<file path="config.mk">
export PLATFORM = asap7
export DESIGN_NAME = uart_mmio_ctrl
export DESIGN_NICKNAME = d
export VERILOG_FILES = /design/src/rtl/uart_mmio_pkg.sv /design/src/rtl/sync_fifo.sv /design/src/rtl/uart_mmio_ctrl.sv
export SDC_FILE = /design/constraint.sdc
export NUM_CORES = 1
export LEC_CHECK = 0
export BUFFER_PORTS_ARGS = -buffer_cell BUFx2_ASAP7_75t_R
export CAP_MARGIN = 10
export CORE_AREA = 1.5 1.5 20.5 15.1
export CORNER = BC
export DETAILED_ROUTE_END_ITERATION = 12
export DIE_AREA = 0 0 22 16.6
export HOLD_SLACK_MARGIN = 15.0
export MAX_ROUTING_LAYER = M5
export PLACE_DENSITY = 0.86
export SLEW_MARGIN = 10
export SYNTH_ARGS = -nofsm -noshare
export SYNTH_HDL_FRONTEND = slang
export SYNTH_SLANG_ARGS = --single-unit
</file>
<file path="constraint.sdc">
# times in ps, capacitances in fF
create_clock -name clk -period 410 [get_ports clk]
set_input_delay 82 -clock clk [delete_from_list [all_inputs] [get_ports clk]]
set_output_delay 82 -clock clk [all_outputs]
set_load 2 [all_outputs]
</file>
<file path="src/rtl/uart_mmio_pkg.sv">
// Shared register map, STATUS/CTRL bit positions and drain FSM encoding
// for the memory-mapped UART controller.
package uart_mmio_pkg;

  localparam logic [31:0] OFS_DATA    = 32'h0000_0000;
  localparam logic [31:0] OFS_STATUS  = 32'h0000_0005;
  localparam logic [31:0] OFS_CTRL    = 32'h0000_0008;
  localparam logic [31:0] OFS_CLKFREQ = 32'h0000_0100;

  localparam int ST_RX_NOT_EMPTY = 0;
  localparam int ST_TX_EMPTY     = 1;
  localparam int ST_TX_FULL      = 2;
  localparam int ST_RX_OVERRUN   = 4;
  localparam int ST_TX_DROP      = 5;
  localparam int ST_UART_BUSY    = 6;

  localparam int CTRL_CLR_ERR  = 0;
  localparam int CTRL_FLUSH_TX = 1;
  localparam int CTRL_FLUSH_RX = 2;

  // Last count value in WAIT_START before giving up on busy (4 cycles total).
  localparam logic [1:0] START_LAST = 2'd3;

  typedef enum logic [1:0] {IDLE, LOAD, WAIT_START, WAIT_DONE} drain_state_t;

endpackage

</file>
<file path="src/rtl/sync_fifo.sv">
// Single-clock FIFO with flush; a push into a full FIFO is accepted only
// when a pop retires the head in the same cycle.
module sync_fifo #(
  parameter int DEPTH = 8,
  parameter int WIDTH = 8
) (
  input  logic             clk,
  input  logic             rst,
  input  logic             push,
  input  logic             pop,
  input  logic             flush,
  input  logic [WIDTH-1:0] din,
  output logic             full,
  output logic             empty,
  output logic [WIDTH-1:0] head
);

  localparam int AW = $clog2(DEPTH);

  logic [AW:0]      wr_ptr, rd_ptr;
  logic [WIDTH-1:0] mem [DEPTH];
  logic             do_push, do_pop;

  assign empty   = (wr_ptr == rd_ptr);
  assign full    = (wr_ptr[AW] != rd_ptr[AW]) && (wr_ptr[AW-1:0] == rd_ptr[AW-1:0]);
  assign do_pop  = pop && !empty;
  assign do_push = push && (!full || do_pop);
  assign head    = mem[rd_ptr[AW-1:0]];

  // NOTE: non-blocking assignments for all sequential state so every register samples pre-edge values.
  always_ff @(posedge clk or posedge rst) begin
    if (rst) begin
      wr_ptr <= '0;
      rd_ptr <= '0;
    end else if (flush) begin
      wr_ptr <= '0;
      rd_ptr <= '0;
    end else begin
      if (do_push) wr_ptr <= wr_ptr + 1'b1;
      if (do_pop)  rd_ptr <= rd_ptr + 1'b1;
    end
  end

  // NOTE: storage is not reset; the pointers alone define which entries are valid.
  always_ff @(posedge clk) begin
    if (do_push && !flush) mem[wr_ptr[AW-1:0]] <= din;
  end

endmodule

</file>
<file path="src/rtl/uart_mmio_ctrl.sv">
// Memory-mapped UART controller: TX/RX FIFOs, sticky error flags, CLKFREQ
// register and the FSM that hands TX bytes to the transceiver one at a time.
module uart_mmio_ctrl
  import uart_mmio_pkg::*;
#(
  parameter int          TX_DEPTH       = 8,
  parameter int          RX_DEPTH       = 8,
  parameter logic [31:0] BASE_ADDR      = 32'h1001_0000,
  parameter logic [31:0] CLK_FREQ_RESET = 32'h0000_ffc0
) (
  input  logic        clk,
  input  logic        rst,
  input  logic [31:0] address,
  input  logic [31:0] write_data,
  input  logic        write_enable,
  input  logic [3:0]  write_mask,
  input  logic        read_enable,
  output logic [31:0] read_data,
  output logic        hit,
  output logic [7:0]  uart_data,
  output logic        uart_write_enable,
  input  logic        uart_busy,
  input  logic [7:0]  uart_rx_data,
  input  logic        uart_out_valid,
  output logic [31:0] clk_frequency
);

  logic sel_data, sel_status, sel_ctrl, sel_clkfreq;
  logic tx_push, tx_pop, tx_flush, tx_full, tx_empty;
  logic rx_pop, rx_flush, rx_full, rx_empty;
  logic ctrl_wr, clr_err, tx_drop, rx_overrun;
  logic [7:0] tx_head, rx_head;
  logic [1:0] start_cnt;
  logic [2:0] unused_mask;
  drain_state_t state;

  assign unused_mask = write_mask[3:1];

  assign sel_data    = (address == BASE_ADDR + OFS_DATA);
  assign sel_status  = (address == BASE_ADDR + OFS_STATUS);
  assign sel_ctrl    = (address == BASE_ADDR + OFS_CTRL);
  assign sel_clkfreq = (address == BASE_ADDR + OFS_CLKFREQ);
  assign hit         = sel_data | sel_status | sel_ctrl | sel_clkfreq;

  assign tx_push  = write_enable && sel_data && write_mask[0];
  assign ctrl_wr  = write_enable && sel_ctrl;
  assign clr_err  = ctrl_wr && write_data[CTRL_CLR_ERR];
  assign tx_flush = ctrl_wr && write_data[CTRL_FLUSH_TX];
  assign rx_flush = ctrl_wr && write_data[CTRL_FLUSH_RX];
  assign rx_pop   = read_enable && sel_data;
  assign tx_pop   = (state == LOAD);

  sync_fifo #(.DEPTH(TX_DEPTH), .WIDTH(8)) u_tx_fifo (
    .clk(clk), .rst(rst), .push(tx_push), .pop(tx_pop), .flush(tx_flush),
    .din(write_data[7:0]), .full(tx_full), .empty(tx_empty), .head(tx_head)
  );

  sync_fifo #(.DEPTH(RX_DEPTH), .WIDTH(8)) u_rx_fifo (
    .clk(clk), .rst(rst), .push(uart_out_valid), .pop(rx_pop), .flush(rx_flush),
    .din(uart_rx_data), .full(rx_full), .empty(rx_empty), .head(rx_head)
  );

  // A new error beats a same-cycle clear so no event is ever lost.
  always_ff @(posedge clk or posedge rst) begin
    if (rst) begin
      tx_drop    <= 1'b0;
      rx_overrun <= 1'b0;
    end else begin
      if (tx_push && tx_full && !tx_pop)                        tx_drop <= 1'b1;
      else if (clr_err)                                         tx_drop <= 1'b0;
      if (uart_out_valid && rx_full && !rx_pop && !rx_flush)    rx_overrun <= 1'b1;
      else if (clr_err)                                         rx_overrun <= 1'b0;
    end
  end

  always_ff @(posedge clk or posedge rst) begin
    if (rst)                          clk_frequency <= CLK_FREQ_RESET;
    else if (write_enable && sel_clkfreq) clk_frequency <= write_data;
  end

  // NOTE: every output of a combinational block gets a default first, so no latch is inferred.
  always_comb begin
    read_data = '0;
    if (sel_data && !rx_empty) begin
      read_data[7:0] = rx_head;
    end else if (sel_status) begin
      read_data[ST_RX_NOT_EMPTY] = !rx_empty;
      read_data[ST_TX_EMPTY]     = tx_empty;
      read_data[ST_TX_FULL]      = tx_full;
      read_data[ST_RX_OVERRUN]   = rx_overrun;
      read_data[ST_TX_DROP]      = tx_drop;
      read_data[ST_UART_BUSY]    = uart_busy;
    end else if (sel_clkfreq) begin
      read_data = clk_frequency;
    end
  end

  // The start pulse and data are registered on the IDLE->LOAD edge, so the
  // pulse coincides with LOAD and uart_data holds the byte afterwards.
  always_ff @(posedge clk or posedge rst) begin
    if (rst) begin
      state             <= IDLE;
      uart_write_enable <= 1'b0;
      uart_data         <= '0;
      start_cnt         <= '0;
    end else begin
      case (state)
        IDLE: begin
          if (!tx_empty && !uart_busy) begin
            state             <= LOAD;
            uart_write_enable <= 1'b1;
            uart_data         <= tx_head;
          end
        end
        LOAD: begin
          uart_write_enable <= 1'b0;
          start_cnt         <= '0;
          state             <= WAIT_START;
        end
        WAIT_START: begin
          if (uart_busy)                     state <= WAIT_DONE;
          else if (start_cnt == START_LAST)  state <= IDLE;
          else                               start_cnt <= start_cnt + 1'b1;
        end
        WAIT_DONE: begin
          if (!uart_busy) state <= IDLE;
        end
        default: state <= IDLE;
      endcase
    end
  end

endmodule

</file>
==> results.cfg, run 1 <==
[outcome]
status = finished clean

[finish]
flow.area_growth_from_synthesis_pct = 12.6
fin_nets = 1363
layout.cells.most_common = OA21x2
num_antenna_cells = 0
post_route_cells_drive_above_1_share_pct = 36.6
mostFrequentLayoutCells = 162 x OA21x2, 159 x NAND2x1, 153 x BUFx2, 145 x INVx1, 128 x DFFHQNx1
stdcell_count = 1392

[synth]
ys_warn_count = 1
synthTopCellsByArea = DFFHQNx1 26%, DFFASRHQNx1 17%, OA21x2 11%
async_flop_share_pct = 33.0
avgSynthCellArea_sq_um = 0.130
yosys_top_cell_by_area = DFFHQNx1
yosysSeqAreaShare_pct = 42.3
synthDistinctLibCells = 34
synth_flop_type = DFFHQNx1
synthesis.instances = 1115
top_area_cell_type_share_of_the_netlist_area_pct = 25.8
synth_area_sq_um = 145
postSynthRegisterBits = 191

[clocking]
cts_repair_resize_count = 0
number_of_clock_sinks = 191
cts_htree_levels = 4
post_cts.repair.setup_buffers = 0
cts_inserted_buffers = 17
ctsHoldBuffers = 0
worstSkewPairLatency_ps = 66
cts.path.max_buffers = 2
clkSlewWorstSetupHoldPaths_ps = 18
clock_tree.root_cell = BUFx4
tritoncts = built

[placed_design]
number_of_buffers_inserted_by_port_buffering = 152
detailedPlacementHpwl_mm = 2.33
gp_congestion = 0.638
dp_cells = 1360

[power_and_ir_drop]
power.clock.fraction_pct = 24.2
seq_power_share_pct = 40.0
power.share.combinational_pct = 35.8
power.static_leakage_nw = 102
power.internal_w = 0.00182
netSwitchingFraction_pct = 32.9
ir_worst_vdd_mv = 6.02
power_density_nw_per_um2 = 16600
total_switching_power_w = 0.000890

[sta]
min_period_over_period_pct = 94.2
timing.fmax_mhz = 2590
timing.clock.skew_ps = 6.86
final_hold_viol_count = 0
finalWorstPathRequiredPeriod_ps = 386
timing.final.setup_violations = 0
worst_slew_slack_as_a_fraction_of_its_limit_pct = 46.8
final_max_slew_viol_count = 0
worst_slew_pin_slew_ps = 170
rsz0062_at_grt = false
setup-tns-final_ps = 0

[worst_setup_path]
critical_path.endpoint_type = primary output
cp_slowest_cell = INVx1
critPathArrivalTime_ps = 304
slowest_delay_ps = 51
setup.worst_path.start_class = flop
critical_path.n_buffers_inverters = 3
worstPathMaxFanout = 18
criticalPathCategory = reg -> out
path_cells = INVx1 -> BUFx3 -> NAND2x1 -> OA211x2 -> OR3x1 -> AND3x1 -> AO221x1 -> BUFx2
critical_path.top_delay_family = buffers and inverters
required_ps = 328

[floorplanning]
placementRows = 49
chip_width_um = 22
pin_count = 156
initial_utilization_pct = 57.7
dieHeight_um = 16.6
core-area_sq_um = 251
die_area_sq_um = 365

[route]
drt_pass1_iterations = 4
avgRoutedWirePerCell_um = 2.30
avgViaCountPerCell = 7.57
routed_wl_mm = 3.20
drc = 0
first_iter_violations = 295
via_count = 10500
drtAntennaViolNets = 0

[worst_hold_path]
min_path_type = in -> reg

[global_route]
pin_count_of_the_biggest_net_entering_global_routing = 68
grt_overflow = 0
global_route_usage_over_all_layers_pct = 13.4
grt_pass1_wl_mm = 4.86
first_global_vias = 9149

[flow_run]
max-cap-violations = 0
-- per-stage QoR --
step	utilization (%)	total power [W]	instance area (sq um)	hold slack [ps]	setup WS (ps)
2_1_floorplan	-	0.00195	147	35.5	59.1
3_3_place_gp	62.1	0.00205	156	36.3	29.3
3_5_place_dp	62.1	0.00206	156	36.9	27.6
4_1_cts	64.9	0.00270	163	28.2	25.9
5_1_grt	64.9	0.00277	163	24.9	15.9
6_report	64.9	0.00271	163	27.3	23.9
-- area by class of cell --
class | instances | area [sq um]
inverters | 146 | 6.40
tie cells | 63 | 2.76
fillers | 1202 | 87.9
well taps | 98 | 2.86
clock inverters | 10 | 2.41
clock buffers | 22 | 4.78
repair buffers | 170 | 12.8
multi-input cells | 692 | 69.6
flip-flops and latches | 191 | 61.2
-- final timing paths --
kind                                                   endpoint                            start  cells past startpoint  slack, ps
worst max-delay path                               read_data[4]  u_rx_fifo.rd_ptr[1]$_DFFE_PP0P_                      8         24
worst min register to register    u_tx_fifo.mem[0][7]$_DFFE_PP_    u_tx_fifo.mem[0][7]$_DFFE_PP_                      1         37
min in group asynchronous              uart_data[5]$_DFFE_PP0P_                              rst                      2         45
max in group asynchronous       u_rx_fifo.wr_ptr[1]$_DFFE_PP0P_                              rst                      3        275
worst max register to register    u_rx_fifo.mem[7][3]$_DFFE_PP_  u_rx_fifo.rd_ptr[1]$_DFFE_PP0P_                      8        108
worst min-delay path              clk_frequency[26]$_DFFE_PP0P_                   write_data[26]                      2         27
-- cells in the mapped netlist, types with 11 or more instances --
cell,instances
OA21x2,162
NAND2x1,159
INVx1,146
DFFHQNx1,128
DFFASRHQNx1,63
OA211x2,58
BUFx2,56
NOR2x1,54
OR3x1,51
OR4x1,40
AO21x1,37
OAI21x1,23
BUFx3,17
AND2x2,12
AND3x1,12
OR5x1,12
XNOR2x2,12
OR2x2,11
-- power by group through the flow --
stage / Combinational (W) / Clock, W / Sequential [W]
floorplan: 0.000875 / 0 / 0.00108
global placement: 0.000943 / 0 / 0.00110
detailed placement: 0.000956 / 0 / 0.00110
CTS: 0.000961 / 0.000655 / 0.00108
global route: 0.00101 / 0.000676 / 0.00109
finish: 0.000969 / 0.000655 / 0.00108
-- worst register-to-register path: cells and delay by family (launching register included) --
kind            cells  stage delay [ps]
simple gates        3               99
compound gates      2               43
buf+inv             2               58
xor+xnor            1               47
flops               1               43
-- per-layer routing --
metal  global-route usage, %  wire length (um)
M7                         -                 0
M6                         -                 0
M5                      2.02                72
M4                      3.20               505
M3                      18.4              1370
M2                      27.0              1250
-- registers in the layout (all words and copies together) (netlist names), 2 cells and up --
| register | cells |
|---|---|
| state | 2 |
| uart_data | 8 |
| u_rx_fifo.wr_ptr | 4 |
| u_tx_fifo.wr_ptr | 4 |
| u_tx_fifo.mem | 64 |
| clk_frequency | 32 |
| u_tx_fifo.rd_ptr | 4 |
| u_rx_fifo.rd_ptr | 4 |
| start_cnt | 2 |
| u_rx_fifo.mem | 64 |
-- cell families after synthesis --
family,Yosys count,synth area share [%]
buffers and inverters,231,9.50
xor gates and xnor gates,20,2.22
AOI/OAI and AO/OA,301,22.1
and+or+nand+nor,371,23.9
DFF,191,42.3
other,1,0.0302
(Power assumes the default switching activity.)
==> run 2, diff against run 1 <==
--- a/config.mk
+++ b/config.mk
@@ -7,8 +7,9 @@
 export LEC_CHECK = 0
+export ABC_AREA = 1
 export BUFFER_PORTS_ARGS = -buffer_cell BUFx2_ASAP7_75t_R
 export CAP_MARGIN = 10
-export CORE_AREA = 1.5 1.5 20.5 15.1
+export CORE_AREA = 1.5 1.5 21.8 16
 export CORNER = BC
 export DETAILED_ROUTE_END_ITERATION = 12
-export DIE_AREA = 0 0 22 16.6
+export DIE_AREA = 0 0 23.3 17.5
 export HOLD_SLACK_MARGIN = 15.0
==> constraint.sdc (replaced) <==
# times in ps, capacitances in fF
create_clock -name clk -period 410 [get_ports clk]
set_input_delay 20.5 -clock clk [delete_from_list [all_inputs] [get_ports clk]]
set_output_delay 20.5 -clock clk [all_outputs]
set_load 2 [all_outputs]
==> run 2 against run 1 <==
Net effect:
- via count increased by 18%
- global-route usage increased by 1.5 points
- fmax increased by 9.9%
- cell area increased by 22%
- critical path depth decreased by 2
- first-iteration DRC count decreased by 35%
- clock power decreased by 12%
- synthesized area increased by 16%
- die area increased by 12%
- register-to-register slack got worse by 50 ps
- clock skew decreased by 1.9 ps
- total power decreased by 1.8%
- critical endpoint is now uart_data[7]$_DFFE_PP0P_
- largest cell class unchanged
==> results.cfg, run 2 <==
[placed_design]
number_of_buffers_inserted_by_port_buffering = 152
gp_congestion = 0.625
detailedPlacementHpwl_mm = 2.63
dpl_cell_area_sq_um = 178
place_ws_ps = 70.9

[synth]
synthesis.instances = 1324
yosysSeqAreaShare_pct = 36.5
yosys_top_cell_by_area = DFFHQNx1
avgSynthCellArea_sq_um = 0.127
postSynthRegisterBits = 191
synthDistinctLibCells = 40
synth_commonest_cells = 247 x INVx1, 131 x OAI21x1, 128 x DFFHQNx1
top_area_cell_type_share_of_the_netlist_area_pct = 22.2
synthTopCellsByArea = DFFHQNx1 22%, DFFASRHQNx1 14%, OAI21x1 9.1%
async_flop_share_pct = 33.0
synth_area_sq_um = 168
synthMostInstantiatedCell = INVx1
ys_warn_count = 1
synth_flop_type = DFFHQNx1

[floorplanning]
dieHeight_um = 17.5
chip_width_um = 23.3
core-area_sq_um = 290
initial_utilization_pct = 57.9
pin_count = 156
die_area_sq_um = 408
placementRows = 53

[worst_setup_path]
criticalPathCategory = reg -> reg
critical_path.n_buffers_inverters = 1
path_cells = INVx1 -> NOR2x1 -> AOI22x1 -> AO21x1 -> NAND3x1 -> OA21x2
setup.worst_path.start_class = flop
cp_slowest_cell = DFFASRHQNx1
slowest_delay_ps = 94
required_ps = 460
critical_path.endpoint_type = flop
worstPathMaxFanout = 21
critical_path.top_delay_family = simple AND/OR/NAND/NOR gates
critPathArrivalTime_ps = 401

[sta]
timing.fmax_mhz = 2850
final_hold_viol_count = 0
worst_slew_pin_slew_ps = 240
finalWorstPathRequiredPeriod_ps = 351
timing.final.setup_violations = 0
final_max_slew_viol_count = 0
setup-tns-final_ps = 0
worst_slack_ps = 58.8
rsz0062_at_grt = false
timing.clock.skew_ps = 4.95
worst_slew_slack_as_a_fraction_of_its_limit_pct = 24.9
min_period_over_period_pct = 85.7

[route]
drtAntennaViolNets = 0
first_iter_violations = 191
routed_wl_mm = 3.83
avgRoutedWirePerCell_um = 2.11
via_count = 12500
drt_pass1_iterations = 4
drc = 0
avgViaCountPerCell = 6.85

[finish]
mostFrequentLayoutCells = 361 x BUFx2, 246 x INVx1, 131 x OAI21x1, 128 x DFFHQNx1, 126 x AO21x1
post_route_cells_drive_above_1_share_pct = 29.3
fin_nets = 1783
finish.utilization_pct = 68.8
flow.area_growth_from_synthesis_pct = 18.7
finish.instance_area_sq_um = 199
layout.cells.most_common = BUFx2
num_antenna_cells = 0

[power_and_ir_drop]
power.static_leakage_nw = 114
total_switching_power_w = 0.00103
finalPower_w = 0.00266
netSwitchingFraction_pct = 38.9
power.share.combinational_pct = 38.5
seq_power_share_pct = 39.8
power.clock.fraction_pct = 21.6
power_density_nw_per_um2 = 13300
ir_worst_vdd_mv = 6.67
power.internal_w = 0.00162

[outcome]
status = finished clean

[flow_run]
max-cap-violations = 0

[clocking]
post_cts.repair.setup_buffers = 0
cts.path.max_buffers = 2
worstSkewPairLatency_ps = 67
cts_htree_levels = 4
clkSlewWorstSetupHoldPaths_ps = 15
cts_inserted_buffers = 17
tritoncts = built
number_of_clock_sinks = 191
clock_tree.root_cell = BUFx4

[global_route]
first_global_vias = 11500
grt_pass1_wl_mm = 5.98
grt_overflow = 0
global_route_usage_over_all_layers_pct = 14.9
pin_count_of_the_biggest_net_entering_global_routing = 64

[worst_hold_path]
min_path_type = in -> reg
==> run 2: cell types whose count changed after synthesis, sizes merged, moves of 20 or more <==
| cell | delta |
|---|---|
| OR4 | -42 |
| INV | +109 |
| OAI21 | +108 |
| OA211 | -47 |
| AO21 | +89 |
| AOI21 | +57 |
| NAND2 | -24 |
| NAND3 | +26 |
| OA21 | -152 |
| AND2 | +24 |
| OR3 | -50 |
| AOI22 | +20 |
| NOR3 | +58 |
| NOR2 | +76 |
==> run 2: metrics by stage <==
step	hold WS [ps]	instances
finish	16.6	1820
global route	16.2	1820
CTS	15.4	1820
detailed placement	33.9	1580
global placement	33.7	1580
floorplan	21.2	1386
==> run 2: cell type report <==
| type | instances | area, sq um |
|---|---|---|
| Clock buffer | 20 | 3.79 |
| Clock inverter | 12 | 1.90 |
| Fill cell | 1345 | 90.5 |
| Inverter | 255 | 11.3 |
| Multi-Input combinational cell | 804 | 87.9 |
| Sequential cell | 191 | 61.2 |
| Tap cell | 106 | 3.09 |
| Tie cell | 63 | 2.76 |
| Timing Repair Buffer | 369 | 27.3 |
==> run 2: timing repair <==
action | CTS | global route
gates resized for setup | 0 | 0
endpoints found under the hold margin | 218 | 0
hold buffers | 208 | 0
==> run 2: path summary, 6_finish.rpt <==
kind | startpoint | endpoint | slack (ps) | depth (start not counted)
worst max-delay path | u_tx_fifo.rd_ptr[1]$_DFFE_PP0P_ | uart_data[7]$_DFFE_PP0P_ | 59 | 6
worst min-delay path | write_data[2] | u_tx_fifo.mem[1][2]$_DFFE_PP_ | 17 | 4
min in group asynchronous | rst | uart_data[6]$_DFFE_PP0P_ | 20 | 3
max in group asynchronous | rst | clk_frequency[8]$_DFFE_PP1P_ | 301 | 3
worst max register to register | u_tx_fifo.rd_ptr[1]$_DFFE_PP0P_ | uart_data[7]$_DFFE_PP0P_ | 59 | 6
worst min register to register | start_cnt[1]$_DFFE_PP0P_ | start_cnt[1]$_DFFE_PP0P_ | 40 | 1
==> run 2: per-layer routing <==
layer  track usage (%)  wire length [um]
M7                   -                 0
M6                   -                 0
M5                1.73                56
M4                3.50               547
M3                22.6              1820
M2                28.0              1410
==> run 2: cell families after synthesis <==
family / count (synthesis) / share of synthesized area (%)
buffers and inverters: 328 / 11.2
xor gates and xnor gates: 12 / 1.20
AOI/OAI and AO/OA: 369 / 23.8
and+or+nand+nor: 423 / 27.3
other: 1 / 0.0261
DFF: 191 / 36.5
==> run 2: power groups by stage <==
stage | Combinational (W) | Clock [W] | Sequential [W]
after global routing | 0.00107 | 0.000594 | 0.00107
after CTS | 0.00102 | 0.000575 | 0.00106
after floorplan | 0.000943 | 0 | 0.00103
after detailed placement | 0.000974 | 0 | 0.00108
after global placement | 0.000958 | 0 | 0.00108
final | 0.00102 | 0.000575 | 0.00106
==> run 2: worst min-delay path: stages <==
cell and delay, ps:
BUFx2 11, BUFx2 14, INVx1 36, OAI21x1 10
==> run 3, diff against run 2 <==
- SLEW_MARGIN: 10 -> not set
- clock period: 410 -> 360 ps (I/O delays scaled with it)
==> run 3 against run 2 <==
Net effect:
- critical path depth up 2
- sequential power increased by 11%
- sequential cell count did not move
- clock skew is 0.35 ps lower
- sequential share of layout area decreased by 0.094 points
- register-to-register slack improved by 3 ps
- total power up 15%
- via count increased by 0.85%
- clock power up 19%
- count of clock-buffer cells in the layout did not move
- hold slack better by 1.8 ps
- routed wire length about the same
- critical path type is now reg -> out
==> results.cfg, run 3 (synthesized netlist as in run 2, its figures left out) <==
[sta]
timing.fmax_mhz = 3170
min_period_over_period_pct = 87.7
worst_slew_pin_slew_ps = 230
rsz0062_at_grt = false
timing.clock.skew_ps = 4.60
final_hold_viol_count = 0
worst_slew_slack_as_a_fraction_of_its_limit_pct = 28.1
finalWorstPathRequiredPeriod_ps = 316
worst_slack_ps = 44.3
timing.final.setup_violations = 0
timing.hold.ws_ps = 18.3
final_max_slew_viol_count = 0
setup-tns-final_ps = 0

[outcome]
status = finished clean

[route]
routed_wl_mm = 3.84
drt_pass1_iterations = 4
via_count = 12600
drc = 0
m4_wirelength_um = 515
first_iter_violations = 265
drtAntennaViolNets = 0
avgRoutedWirePerCell_um = 2.10
m3_wirelength_mm = 1.84
wirelength_m2_mm = 1.43
avgViaCountPerCell = 6.88

[worst_setup_path]
criticalPathCategory = reg -> out
setup.worst_path.start_class = flop
critPathArrivalTime_ps = 298
worst_reg_to_reg_path_cell_count = 10
setup.reg_to_reg.worst_slack_ps = 62
worst_r2r_endpoint = u_rx_fifo.mem[4][4]$_DFFE_PP_
critical_path.endpoint_type = primary output
worstPathMaxFanout = 16
required_ps = 342
timing.rr.start = u_rx_fifo.wr_ptr[0]$_DFFE_PP0P_

[global_route]
grt_pass1_wl_mm = 5.95
first_global_vias = 11800
grt_overflow = 0
global_route_usage_over_all_layers_pct = 14.7
pin_count_of_the_biggest_net_entering_global_routing = 64

[finish]
n_fill_cell = 1327
finish.instance_area_sq_um = 200
num_antenna_cells = 0
finish.utilization_pct = 69.0
layout.cells.most_common = BUFx2
fin_nets = 1789
mostFrequentLayoutCells = 363 x BUFx2, 246 x INVx1, 131 x OAI21x1, 128 x DFFHQNx1, 126 x AO21x1
flow.area_growth_from_synthesis_pct = 19.1
post_route_cells_drive_above_1_share_pct = 29.5

[clocking]
clkSlewWorstSetupHoldPaths_ps = 15
cts_repair_resize_count = 0
worstSkewPairLatency_ps = 64
cts.path.max_buffers = 2
cts_htree_levels = 4
cts_inserted_buffers = 17
tritoncts = built
number_of_clock_sinks = 191
post_cts.repair.setup_buffers = 0
clock_tree.root_cell = BUFx4
ctsHoldBuffers = 210

[flow_run]
max-cap-violations = 0

[power_and_ir_drop]
ir_worst_vdd_mv = 5.58
power.static_leakage_nw = 115
power_density_nw_per_um2 = 15400

[placed_design]
detailedPlacementHpwl_mm = 2.60
place_ws_ps = 75.8
number_of_buffers_inserted_by_port_buffering = 152
dpl_cell_area_sq_um = 179
gp_congestion = 0.633

[worst_hold_path]
timing.hold.worst.start = write_data[3]
min_delay_worst_endpoint = u_tx_fifo.mem[2][3]$_DFFE_PP_
holdPathStages = 7
min_path_type = in -> reg

[floorplanning]
core-area_sq_um = 290
dieHeight_um = 17.5
placementRows = 53
pin_count = 156
initial_utilization_pct = 57.9
chip_width_um = 23.3
die_area_sq_um = 408
run 3: cell count changes in the layout (fill, tap and decap cells not counted), sizes merged:
cell	previous run	this run
BUF	389	395
run 3: critical path, stage by stage, from the launching register on:
cell,delay [ps]
DFFASRHQNx1,40
BUFx3,25
INVx1,43
NOR2x1,27
OA211x2,35
NOR2x1,10
AO21x1,17
NAND2x1,9
BUFx2,18
run 3: worst max-delay path by stage:
stage                                          from  cells after the start                       endpoint
floorplan           u_tx_fifo.wr_ptr[2]$_DFFE_PP0P_                     11  u_tx_fifo.mem[5][0]$_DFFE_PP_
global placement    u_tx_fifo.wr_ptr[2]$_DFFE_PP0P_                      9  u_tx_fifo.mem[7][1]$_DFFE_PP_
detailed placement  u_tx_fifo.wr_ptr[2]$_DFFE_PP0P_                      9  u_tx_fifo.mem[7][1]$_DFFE_PP_
CTS                 u_rx_fifo.rd_ptr[0]$_DFFE_PP0P_                      7                   read_data[2]
global route        u_rx_fifo.rd_ptr[0]$_DFFE_PP0P_                      7                   read_data[2]
finish              u_rx_fifo.rd_ptr[1]$_DFFE_PP0P_                      8                   read_data[5]
run 3: metrics by stage:
stage               power (W)  cells
floorplan             0.00225   1386
global placement      0.00232   1583
detailed placement    0.00234   1583
CTS                   0.00306   1825
global route          0.00315   1826
finish                0.00307   1826
run 3: power by group:
part / switching, W / internal, W / total, W / leakage (nW)
logic: 0.000727 / 0.000476 / 0.00120 / 83.2
clock network: 0.000345 / 0.000336 / 0.000682 / 4.90
registers: 0.000124 / 0.00106 / 0.00118 / 26.5
total: 0.00120 / 0.00187 / 0.00307 / 115
run 3: area by class of cell:
cell class	instances	area [sq um]	share of cell area [%]
clock buffers	20	3.95	1.98
clock inverters	12	1.98	0.992
repair buffers	375	27.7	13.9
well taps	106	3.09	1.55
flip-flops and latches	191	61.2	30.6
tie cells	63	2.76	1.38
multi-input cells	804	87.9	44.0
inverters	255	11.3	5.66
run 3: per-layer routing:
metal / vias to the layer above / share of wire [%] / global-route usage (%)
M5: 0 / 1.5 / 1.70
M2: 6774 / 37 / 27.3
M4: 63 / 13 / 3.40
M1: 4874 / - / -
M3: 853 / 48 / 22.6
M6: 0 / 0 / -
M7: - / 0 / -
